### src/rtl/pipe_hazard_ctrl_if.sv
// Signal bundle between the MIPS pipeline registers and the hazard controller.
// master = datapath side, slave = controller side.
interface pipe_hazard_ctrl_if #(
    parameter int RBITS   = 5,
    parameter int CNTBITS = 32
);
    logic [RBITS-1:0]   i_id_rs, i_id_rt;
    logic               i_id_use_rs, i_id_use_rt;
    logic               i_id_flush_req, i_id_halt;
    logic [RBITS-1:0]   i_ex_rd;
    logic               i_ex_regwrite, i_ex_memread;
    logic [RBITS-1:0]   i_mem_rd;
    logic               i_mem_regwrite, i_mem_access;
    logic [RBITS-1:0]   i_wb_rd;
    logic               i_wb_regwrite;
    logic               i_dbg_mode, i_dbg_step;
    logic [1:0]         o_fwd_a, o_fwd_b;
    logic               o_write_pc, o_ifid_write, o_ifid_flush;
    logic               o_idex_bubble, o_freeze, o_halted;
    logic [CNTBITS-1:0] o_cycle_cnt, o_stall_cnt;

    modport master (
        output i_id_rs, i_id_rt, i_id_use_rs, i_id_use_rt, i_id_flush_req, i_id_halt,
               i_ex_rd, i_ex_regwrite, i_ex_memread, i_mem_rd, i_mem_regwrite,
               i_mem_access, i_wb_rd, i_wb_regwrite, i_dbg_mode, i_dbg_step,
        input  o_fwd_a, o_fwd_b, o_write_pc, o_ifid_write, o_ifid_flush,
               o_idex_bubble, o_freeze, o_halted, o_cycle_cnt, o_stall_cnt
    );

    modport slave (
        input  i_id_rs, i_id_rt, i_id_use_rs, i_id_use_rt, i_id_flush_req, i_id_halt,
               i_ex_rd, i_ex_regwrite, i_ex_memread, i_mem_rd, i_mem_regwrite,
               i_mem_access, i_wb_rd, i_wb_regwrite, i_dbg_mode, i_dbg_step,
        output o_fwd_a, o_fwd_b, o_write_pc, o_ifid_write, o_ifid_flush,
               o_idex_bubble, o_freeze, o_halted, o_cycle_cnt, o_stall_cnt
    );
endinterface

### src/rtl/pipe_hazard_ctrl.sv
// Central hazard / pipeline-control unit for the 5-stage MIPS datapath:
// forwarding selects, load-use stall, branch flush, data-memory wait,
// HALT drain, debug single-step and performance counters.
module pipe_hazard_ctrl #(
    parameter int RBITS   = 5,
    parameter int MEM_LAT = 0,
    parameter int CNTBITS = 32
) (
    input  logic              i_clk,
    input  logic              i_rst,
    pipe_hazard_ctrl_if.slave bus
);
    typedef enum logic [2:0] {RUN, MEMWAIT, DRAIN, HALTED, STEPHOLD} state_t;

    localparam logic [3:0] LAT      = 4'(MEM_LAT);
    localparam bit         HAS_WAIT = (MEM_LAT > 0);

    state_t             state_q, ret_q;
    logic [1:0]         drain_q;
    logic [3:0]         wait_q;
    logic               done_q;       // access in MEM has finished its wait
    logic               step_q;       // previous i_dbg_step level
    logic [CNTBITS-1:0] cyc_q, cyc_d, stall_q, stall_d;

    logic ex_ok, mem_ok, wb_ok, load_use, frozen, mem_trig, step_rise;
    logic wpc, ifw, ifl, bub, frz;

    // First match in EX, MEM, WB order wins; 00 selects the register bank.
    function automatic logic [1:0] fwd_sel(input logic ex_m, input logic mem_m, input logic wb_m);
        if (ex_m)       return 2'b01;
        else if (mem_m) return 2'b10;
        else if (wb_m)  return 2'b11;
        else            return 2'b00;
    endfunction

    assign ex_ok  = bus.i_ex_regwrite  && (bus.i_ex_rd  != '0);
    assign mem_ok = bus.i_mem_regwrite && (bus.i_mem_rd != '0);
    assign wb_ok  = bus.i_wb_regwrite  && (bus.i_wb_rd  != '0);

    assign load_use = bus.i_ex_memread && (bus.i_ex_rd != '0) &&
                      ((bus.i_id_use_rs && bus.i_ex_rd == bus.i_id_rs) ||
                       (bus.i_id_use_rt && bus.i_ex_rd == bus.i_id_rt));

    assign frozen    = (state_q == MEMWAIT) || (state_q == HALTED) || (state_q == STEPHOLD);
    // The access re-presented right after a wait is the completing one, not a new request.
    assign mem_trig  = bus.i_mem_access && HAS_WAIT && !done_q;
    assign step_rise = bus.i_dbg_step && !step_q;

    // Pipeline register controls, priority freeze > drain > load_use > flush.
    always_comb begin
        wpc = 1'b0;
        ifw = 1'b0;
        ifl = 1'b0;
        bub = 1'b0;
        frz = 1'b0;
        if (!i_rst || frozen) begin
            frz = 1'b1;
        end else if (state_q == DRAIN) begin
            bub = 1'b1;
        end else if (load_use) begin
            bub = 1'b1;
        end else if (bus.i_id_flush_req) begin
            ifl = 1'b1;
            wpc = 1'b1;
        end else begin
            wpc = 1'b1;
            ifw = 1'b1;
        end
    end

    assign bus.o_write_pc    = wpc;
    assign bus.o_ifid_write  = ifw;
    assign bus.o_ifid_flush  = ifl;
    assign bus.o_idex_bubble = bub;
    assign bus.o_freeze      = frz;
    assign bus.o_halted      = (state_q == HALTED);
    assign bus.o_fwd_a = i_rst ? fwd_sel(ex_ok  && bus.i_ex_rd  == bus.i_id_rs,
                                         mem_ok && bus.i_mem_rd == bus.i_id_rs,
                                         wb_ok  && bus.i_wb_rd  == bus.i_id_rs) : 2'b00;
    assign bus.o_fwd_b = i_rst ? fwd_sel(ex_ok  && bus.i_ex_rd  == bus.i_id_rt,
                                         mem_ok && bus.i_mem_rd == bus.i_id_rt,
                                         wb_ok  && bus.i_wb_rd  == bus.i_id_rt) : 2'b00;
    assign bus.o_cycle_cnt   = cyc_q;
    assign bus.o_stall_cnt   = stall_q;

    // Saturating performance counters, advancing cycles only.
    always_comb begin
        cyc_d   = cyc_q;
        stall_d = stall_q;
        if (!frozen) begin
            if (~&cyc_q)                cyc_d   = cyc_q + 1'b1;
            if (load_use && ~&stall_q)  stall_d = stall_q + 1'b1;
        end
    end

    // Control FSM; a wait taken during DRAIN returns to DRAIN (or HALTED on the last step).
    always_ff @(posedge i_clk or negedge i_rst) begin
        if (!i_rst) begin
            state_q <= RUN;
            ret_q   <= RUN;
            drain_q <= 2'd0;
            wait_q  <= 4'd0;
            done_q  <= 1'b0;
            step_q  <= 1'b0;
            cyc_q   <= '0;
            stall_q <= '0;
        end else begin
            step_q  <= bus.i_dbg_step;
            cyc_q   <= cyc_d;
            stall_q <= stall_d;
            case (state_q)
                RUN: begin
                    done_q <= 1'b0;
                    if (mem_trig) begin
                        state_q <= MEMWAIT;
                        wait_q  <= LAT;
                        ret_q   <= RUN;
                    end else if (bus.i_id_halt && !load_use) begin
                        state_q <= DRAIN;
                        drain_q <= 2'd3;
                    end else if (bus.i_dbg_mode) begin
                        state_q <= STEPHOLD;
                    end
                end
                MEMWAIT: begin
                    if (wait_q <= 4'd1) begin
                        state_q <= ret_q;
                        done_q  <= 1'b1;
                    end else begin
                        wait_q  <= wait_q - 4'd1;
                    end
                end
                DRAIN: begin
                    done_q  <= 1'b0;
                    drain_q <= drain_q - 2'd1;
                    if (mem_trig) begin
                        state_q <= MEMWAIT;
                        wait_q  <= LAT;
                        ret_q   <= (drain_q == 2'd1) ? HALTED : DRAIN;
                    end else if (drain_q == 2'd1) begin
                        state_q <= HALTED;
                    end
                end
                HALTED: begin
                    state_q <= HALTED;
                end
                STEPHOLD: begin
                    if (!bus.i_dbg_mode || step_rise) state_q <= RUN;
                end
                default: state_q <= RUN;
            endcase
        end
    end
endmodule

### src/flat_wrapper.sv
// flat-port wrapper written by rule: the top's interface ports become plain ports
module pipe_hazard_ctrl_flat 
#(
    parameter int RBITS   = 5,
    parameter int MEM_LAT = 0,
    parameter int CNTBITS = 32
)
  (i_clk, i_rst, bus_i_id_rs, bus_i_id_rt, bus_i_id_use_rs, bus_i_id_use_rt, bus_i_id_flush_req, bus_i_id_halt, bus_i_ex_rd, bus_i_ex_regwrite, bus_i_ex_memread, bus_i_mem_rd, bus_i_mem_regwrite, bus_i_mem_access, bus_i_wb_rd, bus_i_wb_regwrite, bus_i_dbg_mode, bus_i_dbg_step, bus_o_fwd_a, bus_o_fwd_b, bus_o_write_pc, bus_o_ifid_write, bus_o_ifid_flush, bus_o_idex_bubble, bus_o_freeze, bus_o_halted, bus_o_cycle_cnt, bus_o_stall_cnt);
  pipe_hazard_ctrl_if #(.RBITS(RBITS), .CNTBITS(CNTBITS)) bus_i ();
  input  logic i_clk;
  input  logic i_rst;
  input wire logic [$bits(bus_i.i_id_rs)-1:0] bus_i_id_rs;
  input wire logic [$bits(bus_i.i_id_rt)-1:0] bus_i_id_rt;
  input wire logic [$bits(bus_i.i_id_use_rs)-1:0] bus_i_id_use_rs;
  input wire logic [$bits(bus_i.i_id_use_rt)-1:0] bus_i_id_use_rt;
  input wire logic [$bits(bus_i.i_id_flush_req)-1:0] bus_i_id_flush_req;
  input wire logic [$bits(bus_i.i_id_halt)-1:0] bus_i_id_halt;
  input wire logic [$bits(bus_i.i_ex_rd)-1:0] bus_i_ex_rd;
  input wire logic [$bits(bus_i.i_ex_regwrite)-1:0] bus_i_ex_regwrite;
  input wire logic [$bits(bus_i.i_ex_memread)-1:0] bus_i_ex_memread;
  input wire logic [$bits(bus_i.i_mem_rd)-1:0] bus_i_mem_rd;
  input wire logic [$bits(bus_i.i_mem_regwrite)-1:0] bus_i_mem_regwrite;
  input wire logic [$bits(bus_i.i_mem_access)-1:0] bus_i_mem_access;
  input wire logic [$bits(bus_i.i_wb_rd)-1:0] bus_i_wb_rd;
  input wire logic [$bits(bus_i.i_wb_regwrite)-1:0] bus_i_wb_regwrite;
  input wire logic [$bits(bus_i.i_dbg_mode)-1:0] bus_i_dbg_mode;
  input wire logic [$bits(bus_i.i_dbg_step)-1:0] bus_i_dbg_step;
  output wire logic [$bits(bus_i.o_fwd_a)-1:0] bus_o_fwd_a;
  output wire logic [$bits(bus_i.o_fwd_b)-1:0] bus_o_fwd_b;
  output wire logic [$bits(bus_i.o_write_pc)-1:0] bus_o_write_pc;
  output wire logic [$bits(bus_i.o_ifid_write)-1:0] bus_o_ifid_write;
  output wire logic [$bits(bus_i.o_ifid_flush)-1:0] bus_o_ifid_flush;
  output wire logic [$bits(bus_i.o_idex_bubble)-1:0] bus_o_idex_bubble;
  output wire logic [$bits(bus_i.o_freeze)-1:0] bus_o_freeze;
  output wire logic [$bits(bus_i.o_halted)-1:0] bus_o_halted;
  output wire logic [$bits(bus_i.o_cycle_cnt)-1:0] bus_o_cycle_cnt;
  output wire logic [$bits(bus_i.o_stall_cnt)-1:0] bus_o_stall_cnt;
  assign bus_i.i_id_rs = bus_i_id_rs;
  assign bus_i.i_id_rt = bus_i_id_rt;
  assign bus_i.i_id_use_rs = bus_i_id_use_rs;
  assign bus_i.i_id_use_rt = bus_i_id_use_rt;
  assign bus_i.i_id_flush_req = bus_i_id_flush_req;
  assign bus_i.i_id_halt = bus_i_id_halt;
  assign bus_i.i_ex_rd = bus_i_ex_rd;
  assign bus_i.i_ex_regwrite = bus_i_ex_regwrite;
  assign bus_i.i_ex_memread = bus_i_ex_memread;
  assign bus_i.i_mem_rd = bus_i_mem_rd;
  assign bus_i.i_mem_regwrite = bus_i_mem_regwrite;
  assign bus_i.i_mem_access = bus_i_mem_access;
  assign bus_i.i_wb_rd = bus_i_wb_rd;
  assign bus_i.i_wb_regwrite = bus_i_wb_regwrite;
  assign bus_i.i_dbg_mode = bus_i_dbg_mode;
  assign bus_i.i_dbg_step = bus_i_dbg_step;
  assign bus_o_fwd_a = bus_i.o_fwd_a;
  assign bus_o_fwd_b = bus_i.o_fwd_b;
  assign bus_o_write_pc = bus_i.o_write_pc;
  assign bus_o_ifid_write = bus_i.o_ifid_write;
  assign bus_o_ifid_flush = bus_i.o_ifid_flush;
  assign bus_o_idex_bubble = bus_i.o_idex_bubble;
  assign bus_o_freeze = bus_i.o_freeze;
  assign bus_o_halted = bus_i.o_halted;
  assign bus_o_cycle_cnt = bus_i.o_cycle_cnt;
  assign bus_o_stall_cnt = bus_i.o_stall_cnt;
  pipe_hazard_ctrl #(.RBITS(RBITS), .MEM_LAT(MEM_LAT), .CNTBITS(CNTBITS)) u_core (.i_clk(i_clk), .i_rst(i_rst), .bus(bus_i));
endmodule
### config.mk
export PLATFORM = ihp-sg13g2
export DESIGN_NAME = pipe_hazard_ctrl_flat
export DESIGN_NICKNAME = d
export VERILOG_FILES = /design/src/rtl/pipe_hazard_ctrl_if.sv /design/src/rtl/pipe_hazard_ctrl.sv /design/src/flat_wrapper.sv
export SDC_FILE = /design/constraint.sdc
export NUM_CORES = 1
export LEC_CHECK = 0
export ABC_AREA = 0
export BUFFER_PORTS_ARGS = -buffer_cell sg13g2_buf_2
export CAP_MARGIN = 20
export CORE_ASPECT_RATIO = 0.9
export CORE_MARGIN = 35
export CORE_UTILIZATION = 45
export DETAILED_ROUTE_END_ITERATION = 10
export PLACE_DENSITY_LB_ADDON = 0.05
export SYNTH_ARGS = -nofsm -noshare
export SYNTH_HDL_FRONTEND = slang
export SYNTH_SLANG_ARGS = --single-unit
### constraint.sdc
create_clock -name i_clk -period 2.1 [get_ports i_clk]
set_clock_uncertainty 0.15 [all_clocks]
set_input_delay 0.105 -clock i_clk [delete_from_list [all_inputs] [get_ports i_clk]]
set_output_delay 0.105 -clock i_clk [all_outputs]
set_load 0.01 [all_outputs]
==> results of run 1 <==
-- cell usage after synthesis, types with 11 or more instances --
| library cell | instances | share of area [%] |
|---|---|---|
| nand2_1 | 23 | 2.3 |
| a21oi_1 | 11 | 1.4 |
| nor2_1 | 25 | 2.5 |
| inv_1 | 17 | 1.3 |
| xor2_1 | 39 | 7.8 |
| nand3_1 | 27 | 3.4 |
| nor3_1 | 18 | 2.3 |
| nor4_1 | 14 | 2.1 |
| nand4_1 | 16 | 2.4 |
| o21ai_1 | 15 | 1.9 |
| dfrbpq_1 | 74 | 50 |
| xnor2_1 | 46 | 9.2 |
-- cells by family (layout without fill, tap and decap cells) --
family / count (synthesis) / after routing / synth area share, %
AND/OR/NAND/NOR: 183 / 183 / 24.7
multiplexers: 4 / 4 / 1.00
flip-flops: 74 / 74 / 50.1
XOR/XNOR: 85 / 85 / 17.1
buffers and inverters: 32 / 173 / 3.31
AO/OA/AOI/OAI: 29 / 29 / 3.76
-- worst paths after layout --
path | slack (ns) | to
worst max-delay path | 0.45 | u_core.bus.o_cycle_cnt[24]
worst min register to register | 0.13 | u_core.wait_q[3]
worst min-delay path | 0.06 | u_core.drain_q[0]
min in group asynchronous | 0.21 | u_core.bus.o_cycle_cnt[14]
max in group asynchronous | 0.92 | u_core.bus.o_stall_cnt[0]
worst max register to register | 0.45 | u_core.bus.o_cycle_cnt[24]
-- cells in the final DEF (no fill, tap or decap), types with 5 or more instances in the layout --
cell and n:
dlygate4sd3_1 5, nand4_1 16, nand3_1 27, or2_1 6
and3_1 7, nor2b_1 6, nor4_1 14, nor2_1 25
nand2b_1 9, nand2_1 23, a21oi_1 11, o21ai_1 15
and2_1 9, inv_1 23, xnor2_1 46, dfrbpq_1 74
buf_1 15, xor2_1 39, buf_8 16, buf_2 113
nor3_1 18, and4_1 5
-- flip-flops by register name, summed over array words and instances (netlist names) --
register / cells
u_core.state_q: 3
u_core.drain_q: 2
u_core.step_q: 1
u_core.wait_q: 4
u_core.bus.o_stall_cnt: 32
u_core.bus.o_cycle_cnt: 32
-- cell type report --
type,instances,area [um2]
flip-flops and latches,74,3630
inverters,17,92.5
clock inverters,6,32.7
clock buffers,17,392
repair buffers,133,1220
multi-input cells,301,3370
fillers,874,6910
-- layer usage --
layer	vias up	track usage, %	part of all wire, %
Metal3	14	8.99	45
Metal5	-	0	0
Metal4	0	0	0.31
Metal2	1441	13.0	54
Metal1	1728	-	-
-- through the flow --
stage	cell area, um2	instances	util, %	setup WS (ns)	hold slack, ns
final	8730	548	55.8	0.447	0.0610
after global routing	8730	548	55.8	0.265	0.0794
after detailed placement	8220	520	52.6	0.430	0.0591
after global placement	8220	520	52.6	0.455	0.0565
after CTS	8730	548	55.8	0.425	0.0650
after floorplan	7230	407	-	0.587	-0.0128
-- worst reg2reg max path: stages, from the launching register on --
cell and delay (ns):
dfrbpq_1 0.23, and4_2 0.22, nand4_1 0.20, or4_1 0.30, nor2b_2 0.15, and4_1 0.20
xor2_1 0.09
-- repair_timing --
item | in CTS | in global routing
hold endpoints to repair | 6 | 0
hold buffers | 5 | 0
gates resized for setup | 0 | 0
setup buffers | 0 | 0
-- power breakdown --
part           internal [uW]  switching, uW
sequential              2010           67.5
clock                    581            385
combinational            170            197
total                   2760            650
==> summary.md, run 1 <==
| Metric | Value |
|---|---|
| Status | finished, violations left |
| Failing checks | max-fanout violations |
| Post-synth top flop | dfrbpq_1 |
| Delay-heaviest family, CP | simple AND/OR/NAND/NOR gates |
| Sum Neg Setup Slack | 0 ns |
| Slew Limit Fails | 0 |
| CTS max path bufs | 2 |
| Max-fanout violation count | 1 |
| Unique masters post-synth | 32 |
| Metal3 WL | 7160 um |
| Port Buf Inserts | 110 |
| Post-synth net total | 445 |
| Hold WC Path Type | in -> reg |
| Chip width | 204 um |
| Final hold viol count | 0 |
| WP depth | 6 |
| First-pass GRT wire length | 23400 um |
| TritonCTS clock tree | done |
| Routed vias/inst | about 5.8 |
| Largest net degree at the start of global routing | 17 |
| Area growth syn-to-layout | 20.6% |
| DRT Wirelength | 15800 um |
| FP Rows | 31 |
| Antenna violations before repair | 0 |
| Slew HR | 87.8% |
| Antenna viol nets, final | 0 |
| Layout cell share with drive strength beyond 1 | approximately a quarter |
| Critical Path Start Type | flop |
| Vias in the first global route | between 3000 and 4000 |
| WP data arrival | 1.71 ns |
| Diode count | 0 |
| Gr ovfl total | 0 |
| TAP cells | 0 |
| Initial Util | 46.3% |
| Fin crit share | 78.7% |
| Synth Register Bits | 74 |
| Core Region | 0.0156 mm2 |
| Worst path slowest cell | or4_1 |
| Min-delay src | bus_i_ex_memread |
| Total die area | roughly 0.039 mm2 |
| Syn_area_per_cell | 17.8 um2 |
| CP Buf/Inv Count | 0 |
| Final setup viols | 0 |
| Power per Cell Area | between 300 and 400 mW/mm2 |
| Vert. Die Dim | 190 um |
| Syn. warnings | 1 |
| Clock sinks | 74 |
| Post-Synthesis Cell Area | 0.00723 mm2 |
| Top Ports | 112 |
| GRT Util Overall | 5.39% |
| Critical R2R Launch | u_core.bus.o_cycle_cnt[7] |
| Via Count | 3183 |
| Max Fanout on Critical Path | 6 |
| Final Critical Period | 1.65 ns |
| Syn Inst Count | 407 |
| Register area share after synthesis | 50.1% |
| Initial DRC Count | 101 |
| Metal2 Wirelength | between 8000 and 9000 um |
| RSZ-0062 raised after global routing | false |
| Max cap viols | 0 |
| Final net count | about 580 |
| TritonRoute pass-1 iters | 4 |
| Clock buffer count from CTS | 17 |
| Worst-Skew Late Latency | around 0.33 ns |
| DRC Markers | 0 |
| Final Power | 3410 uW |
| Required @ worst endpoint | about 2.2 ns |
| Gpl congestion | 0.532 |
| CP cell instances | and4_2, nand4_1, or4_1, nor2b_2, and4_1, xor2_1 |
| Worst r2r path cells | 6 |
| Crit path from | u_core.bus.o_cycle_cnt[7] |
| Kind of end point of the critical path | flop |
| Routed Metal4 length | roughly 49 um |
| CP peak stage delay | 0.30 ns |
| Max IR drop VDD | 5.79 mV |
| CP Class | reg -> reg |
| Hold path cells | 4 |
| Fmax | 605 MHz |
| Clk pin slew, worst setup/hold paths | 0.03 ns |
| P_leak | 0.479 uW |
| Root buffer selected by CTS | buf_4 |
| CTS H-Tree Depth | 4 |
| Drt wl/cell | approximately 29 um |
| Actual slew at the worst max-slew pin | 0.306 ns |
| Post-DP HPWL | approximately 13000 um |
Note: power is estimated with default switching activity, not from simulation.
==> run 2: changes to the inputs <==
- ABC_AREA: 0 -> 1
- clock period: 2.1 -> 1.65 ns (I/O delays scaled with it)
==> run 2 against run 1 <==
Net effect:
- the flow finishes with violations (max-fanout violations, negative setup slack)
- sequential cell count unchanged
- register-to-register slack got worse by 1.4 ns
- synthesized cell count is 10% higher
- sequential power is 14% higher
- core utilization rose by 12 points
- non-clock buffer count is 186 higher
- design area increased by 22%
- synthesized area up 0.55%
- global-route usage grew 1.1 points
==> summary.md, run 2 <==
| Metric | Value |
|---|---|
| Synth top area share | between 40 and 50% |
| Post-Synthesis Cell Area | approximately 0.0073 mm2 |
| Final Critical Period | around 2.6 ns |
| Worst path slowest cell | dfrbpq_2 |
| Final Power | between 3000 and 4000 uW |
| Vias in the first global route | approximately 4200 |
| Antenna viol nets, final | 0 |
| Syn Inst Count | 449 |
| Final setup margin | -0.923 ns |
| Final net count | 818 |
| Most frequent cells in the layout | 192 x buf_1, 122 x buf_2, 68 x dfrbpq_1, 62 x xnor2_1, 58 x inv_1 |
| CTS max path bufs | 2 |
| TritonCTS clock tree | done |
| Clock buffer count from CTS | 17 |
| Synth Register Bits | 74 |
| Worst r2r path cells | 27 |
| Area of the multi-input gates | 0.00340 mm2 |
| Gpl congestion | 0.533 |
| Hold WC Path Type | in -> reg |
| Finished Layout Cells | 793 |
| Clock network power share | 34.3% |
| CP Class | reg -> reg |
| Largest net degree at the start of global routing | 17 |
| Status | finished, violations left |
| P_int | 3250 uW |
| Failing checks | max-fanout violations, negative setup slack |
| Register area share after synthesis | 49.9% |
| Drt wl/cell | about 24 um |
| Unique masters post-synth | 27 |
| Slew HR | 88.4% |
| GRT Util Overall | 6.53% |
| TAP cells | 0 |
| Initial Util | 46.3% |
| Worst-Skew Late Latency | around 0.33 ns |
| Top Ports | 112 |
| TritonRoute pass-1 iters | 4 |
| Clk pin slew, worst setup/hold paths | 0.04 ns |
| Diode count | 0 |
| DRT Wirelength | ~19000 um |
| First-pass GRT wire length | 28600 um |
| Layout cell share with drive strength beyond 1 | between 20% and 30% |
| CP peak stage delay | between 0.15 and 0.2 ns |
| Slew Limit Fails | 0 |
| Max-fanout violation count | 1 |
| Placed insts | 656 |
| Port Buf Inserts | 110 |
| Yosys top cell by area | dfrbpq_1 |
| Delay-heaviest family, CP | simple AND/OR/NAND/NOR gates |
| Most common cell after layout, fill and taps aside | buf_1 |
| Fmax | 389 MHz |
| Clock sinks | 74 |
| Fin util | 67.7% |
| Final setup viols | 64 |
| Critical Path Start Type | flop |
| Commonest cells in the netlist | 74 x dfrbpq_1, 62 x xnor2_1, 58 x inv_1 |
| Kind of end point of the critical path | flop |
| Routed vias/inst | between 5 and 6 |
| Storage cell area | 0.00364 mm2 |
| Post-synth top flop | dfrbpq_1 |
| DRC Markers | 0 |
| Fillcell total | around 800 |
| CTS H-Tree Depth | 4 |
| WP data arrival | 2.64 ns |
| Combinational Power Share | about 3.6% |
| Max IR drop VDD | 4.57 mV |
| Hold path cells | 2 |
| Gr ovfl total | 0 |
| Post-synth net total | just under 500 |
| Seq pwr share | 62.1% |
| Syn_area_per_cell | around 16 um2 |
| Power per Cell Area | 362 mW/mm2 |
| Syn. warnings | 1 |
| Root buffer selected by CTS | buf_4 |
| Required @ worst endpoint | about 1.7 ns |
| Antenna violations before repair | 0 |
| CP Buf/Inv Count | 10 |
| Area growth syn-to-layout | 46.1% |
| Vert. Die Dim | 191 um |
| Worst slack, placed | -0.856 ns |
| Core Region | about 0.016 mm2 |
| Max cap viols | 0 |
| Chip width | 204 um |
| Max Fanout on Critical Path | 2 |
| RSZ-0062 raised after global routing | true |
| Fin crit share | 156% |
| WP depth | 27 |
| Most frequent cell after synthesis | dfrbpq_1 |
| Total die area | 0.0389 mm2 |
| P_leak | 0.382 uW |
| Sw Ratio | 15.3% |
| Actual slew at the worst max-slew pin | 0.291 ns |
| Initial DRC Count | about 150 |
| Synth top area cells | dfrbpq_1 50%, xnor2_1 12%, nor2_1 5.6% |
| Psw | approximately 590 uW |
| Final hold viol count | 0 |
| Post-DP HPWL | 13800 um |
| FP Rows | 31 |
| Via Count | 4008 |
-- run 2: worst register-to-register path: stages (launching register included) --
cell and delay, ns:
dfrbpq_2 0.19, nand3_1 0.12, nor2_2 0.10, nand2_2 0.06, nor2_2 0.06, inv_2 0.04, nor2_2 0.08, nand2_2 0.08
nor2_2 0.08, nand2_2 0.06, nor2_2 0.07, nand2_2 0.06, nor2_2 0.06, buf_2 0.09, nand2_2 0.06, nor2_2 0.08
nand2_2 0.07, nor3_2 0.15, buf_1 0.12, buf_1 0.07, buf_1 0.06, buf_1 0.07, buf_1 0.08, buf_2 0.08
buf_1 0.06, buf_1 0.06, nand3_1 0.10, xnor2_1 0.11
-- run 2: repair_timing --
item | 4_1_cts | 5_1_grt
hold endpoints to repair | 9 | 0
pin swaps | 22 | 35
hold buffers | 5 | 0
cloned | 0 | 0
endpoints found under the setup margin | 64 | 68
gates resized for setup | 30 | 31
setup buffers | 107 | 16
-- run 2: layer usage --
metal   wire length [um]  GRT usage [%]
Metal4               383         0.0669
Metal5                 0              0
Metal3              7580           9.60
Metal2             11000           17.3
-- run 2: cell families after synthesis --
kind of cell / share of synthesized area (%)
and+or+nand+nor: 23.9
buffers and inverters: 5.91
DFF: 49.9
xor gates and xnor gates: 16.6
AOI/OAI and AO/OA: 3.77
-- run 2: path summary, 6_finish.rpt --
| check | from | end | slack (ns) |
|---|---|---|---|
| worst max-delay path | u_core.bus.o_stall_cnt[2] | u_core.bus.o_stall_cnt[23] | -0.92 |
| worst min-delay path | bus_i_dbg_step | u_core.step_q | 0.07 |
| worst max register to register | u_core.bus.o_stall_cnt[2] | u_core.bus.o_stall_cnt[23] | -0.92 |
| worst min register to register | u_core.wait_q[3] | u_core.wait_q[3] | 0.12 |
| max in group asynchronous | i_rst | u_core.bus.o_cycle_cnt[1] | 0.59 |
| min in group asynchronous | i_rst | u_core.bus.o_stall_cnt[9] | 0.34 |
-- run 2: area by class of cell --
class,instances,area share (%)
clock buffer,26,4.30
clock inverter,6,0.307
inverter,58,3.11
multi-input combinational,310,32.0
sequential,74,34.2
timing repair buffer,319,26.0
-- run 2: power by group through the flow --
stage          clock network [uW]  logic, uW  registers (uW)
2_1_floorplan                   0       49.2            2410
3_3_place_gp                    0        131            2410
6_report                     1320        140            2380
3_5_place_dp                    0        135            2410
5_1_grt                      1420        153            2380
4_1_cts                      1350        141            2380
-- run 2: through the flow --
step           TNS, ns  hold WS [ns]  cell area, um2
3_3_place_gp    -41.36        0.0336            9030
3_5_place_dp    -45.52        0.0338            9030
2_1_floorplan   -38.25       -0.0353            7380
4_1_cts         -44.11        0.0528           10500
6_report        -54.63        0.0700           10600
5_1_grt         -68.10        0.0397           10600
==> run 3: changes to the inputs <==
- RECOVER_POWER: not set -> 100
==> run 3 against run 2 <==
Net effect:
- the run still ends with max-fanout violations, negative setup slack unresolved
- combinational power hardly changed
- critical path depth is 11 lower
- worst hold slack hardly changed
- sequential power hardly changed
- non-clock buffer count stayed put
- clock power hardly changed
- register-to-register slack hardly changed
- total power hardly changed
- critical endpoint is now u_core.bus.o_cycle_cnt[17]
==> summary.md, run 3 (synthesized netlist as in run 2, its figures left out) <==
| Metric | Value |
|---|---|
| Most common cell after layout, fill and taps aside | buf_1 |
| Final hold viol count | 0 |
| DRC Markers | 0 |
| Max-fanout violation count | 1 |
| Worst-Skew Late Latency | 0.33 ns |
| Gr ovfl total | 0 |
| Failing checks | max-fanout violations, negative setup slack |
| Via Count | 4009 |
| Hold WC Path Type | in -> reg |
| Metal3 WL | approximately 7600 um |
| Layout cell share with drive strength beyond 1 | 19.2% |
| CTS max path bufs | 2 |
| TritonCTS clock tree | done |
| Fmax | 386 MHz |
| Max Fanout on Critical Path | 7 |
| P_leak | 0.379 uW |
| Min Hold Slack | 0.0698 ns |
| Fin crit share | 157% |
| Drt wl/cell | 23.7 um |
| Core Region | around 0.016 mm2 |
| Most frequent cells in the layout | 265 x buf_1, 68 x dfrbpq_1, 62 x xnor2_1, 59 x inv_1, 49 x buf_2 |
| Area growth syn-to-layout | 44.2% |
| Routed Metal4 length | around 430 um |
| Gpl congestion | 0.533 |
| Top Ports | 112 |
| GRT Util Overall | ~6.5% |
| TritonRoute pass-1 iters | 5 |
| CP Class | reg -> reg |
| Clock buffer count from CTS | 17 |
| Final setup margin | -0.938 ns |
| Post-DP HPWL | 13800 um |
| Max cap viols | 0 |
| Slew HR | 88.4% |
| Initial DRC Count | 163 |
| Metal2 Wirelength | 10800 um |
| Required @ worst endpoint | 1.71 ns |
| Diode count | 0 |
| Max IR drop VDD | about 4.6 mV |
| Final setup viols | 64 |
| Critical Path Start Type | flop |
| Routed vias/inst | 5.06 |
| RSZ-0062 raised after global routing | true |
| Power per Cell Area | 367 mW/mm2 |
| Final net count | 818 |
| Largest net degree at the start of global routing | 17 |
| Clk pin slew, worst setup/hold paths | 0.03 ns |
| WP data arrival | around 2.7 ns |
| TAP cells | 0 |
| Worst slack, placed | -0.856 ns |
| CTS H-Tree Depth | 4 |
| Port Buf Inserts | between 100 and 150 |
| Vert. Die Dim | 191 um |
| Final Critical Period | roughly 2.6 ns |
| First-pass GRT wire length | 28600 um |
| Chip width | between 200 and 250 um |
| Vias in the first global route | about 4200 |
| Actual slew at the worst max-slew pin | about 0.29 ns |
| Kind of end point of the critical path | flop |
| Clock sinks | 74 |
| Status | finished, violations left |
| Initial Util | 46.3% |
| Antenna viol nets, final | 0 |
| Slew Limit Fails | 0 |
| Root buffer selected by CTS | buf_4 |
| Antenna violations before repair | 0 |
| DRT Wirelength | 18800 um |
| Total die area | 0.0389 mm2 |
| FP Rows | 31 |
## run 3: changes by cell type in the layout (fill, tap and decap cells not counted)
cell | before | now
buf_2 | 122 | 49
inv_1 | 58 | 59
inv_2 | 5 | 4
buf_1 | 192 | 265
## run 3: worst max-delay path, stage by stage, from the launching register on
cell and delay (ns):
dfrbpq_2 0.19, nand3_1 0.15, nor3_2 0.14, buf_1 0.09, nand4_1 0.16, nor3_2 0.16, nand4_1 0.19, nor3_2 0.12
nand4_1 0.15, nor3_2 0.11, nand4_1 0.17, nor3_2 0.12, nand3_1 0.13, nand2_2 0.14, buf_2 0.14, nor2_1 0.06
xnor2_1 0.09
## run 3: worst paths after layout
check                                          start                    endpoint  slack (ns)  cells past startpoint
max reg2reg                u_core.bus.o_cycle_cnt[0]  u_core.bus.o_cycle_cnt[17]       -0.94                     16
min                                   bus_i_dbg_step               u_core.step_q        0.07                      2
max in group asynchronous                      i_rst   u_core.bus.o_cycle_cnt[1]        0.50                      4
min in group asynchronous                      i_rst  u_core.bus.o_stall_cnt[14]        0.43                      3
min reg2reg                         u_core.wait_q[3]            u_core.wait_q[3]        0.12                      2
max                        u_core.bus.o_cycle_cnt[0]  u_core.bus.o_cycle_cnt[17]       -0.94                     16
## run 3: area by class of cell
cell class,count,area [um2]
Inverter,58,328
Clock inverter,6,32.7
Timing Repair Buffer,319,2630
Clock buffer,26,457
Fill cell,844,5210
Sequential cell,74,3640
Multi-Input combinational cell,310,3400
## run 3: routing by layer
layer	up-vias	global-route usage, %	share of wire, %
Metal2	1787	17.3	57
Metal4	0	0.0669	2.3
Metal1	2153	-	-
Metal3	69	9.60	40
Metal5	-	0	0
## run 3: what timing repair did
action | in CTS | in global routing
gates resized for setup | 30 | 31
cloned | 0 | 0
pin swaps | 22 | 35
setup buffers | 107 | 16
endpoints found under the hold margin | 9 | 0
hold buffers | 5 | 0
endpoints found under the setup margin | 64 | 68
## run 3: power breakdown
group	internal [uW]	switching, uW
registers	2380	0.124
clock network	802	517
logic	66.7	72.8
## run 3: per-stage QoR
| step | util, % | setup TNS, ns | total power, uW | cells | area, um2 |
|---|---|---|---|---|---|
| 2_1_floorplan | - | -38.25 | 2460 | 449 | 7380 |
| 3_3_place_gp | 57.5 | -41.36 | 2540 | 656 | 9030 |
| 3_5_place_dp | 57.5 | -45.52 | 2550 | 656 | 9030 |
| 4_1_cts | 67.0 | -44.11 | 3870 | 797 | 10500 |
| 5_1_grt | 66.8 | -68.23 | 3960 | 793 | 10500 |
| 6_report | 66.8 | -54.95 | 3840 | 793 | 10500 |
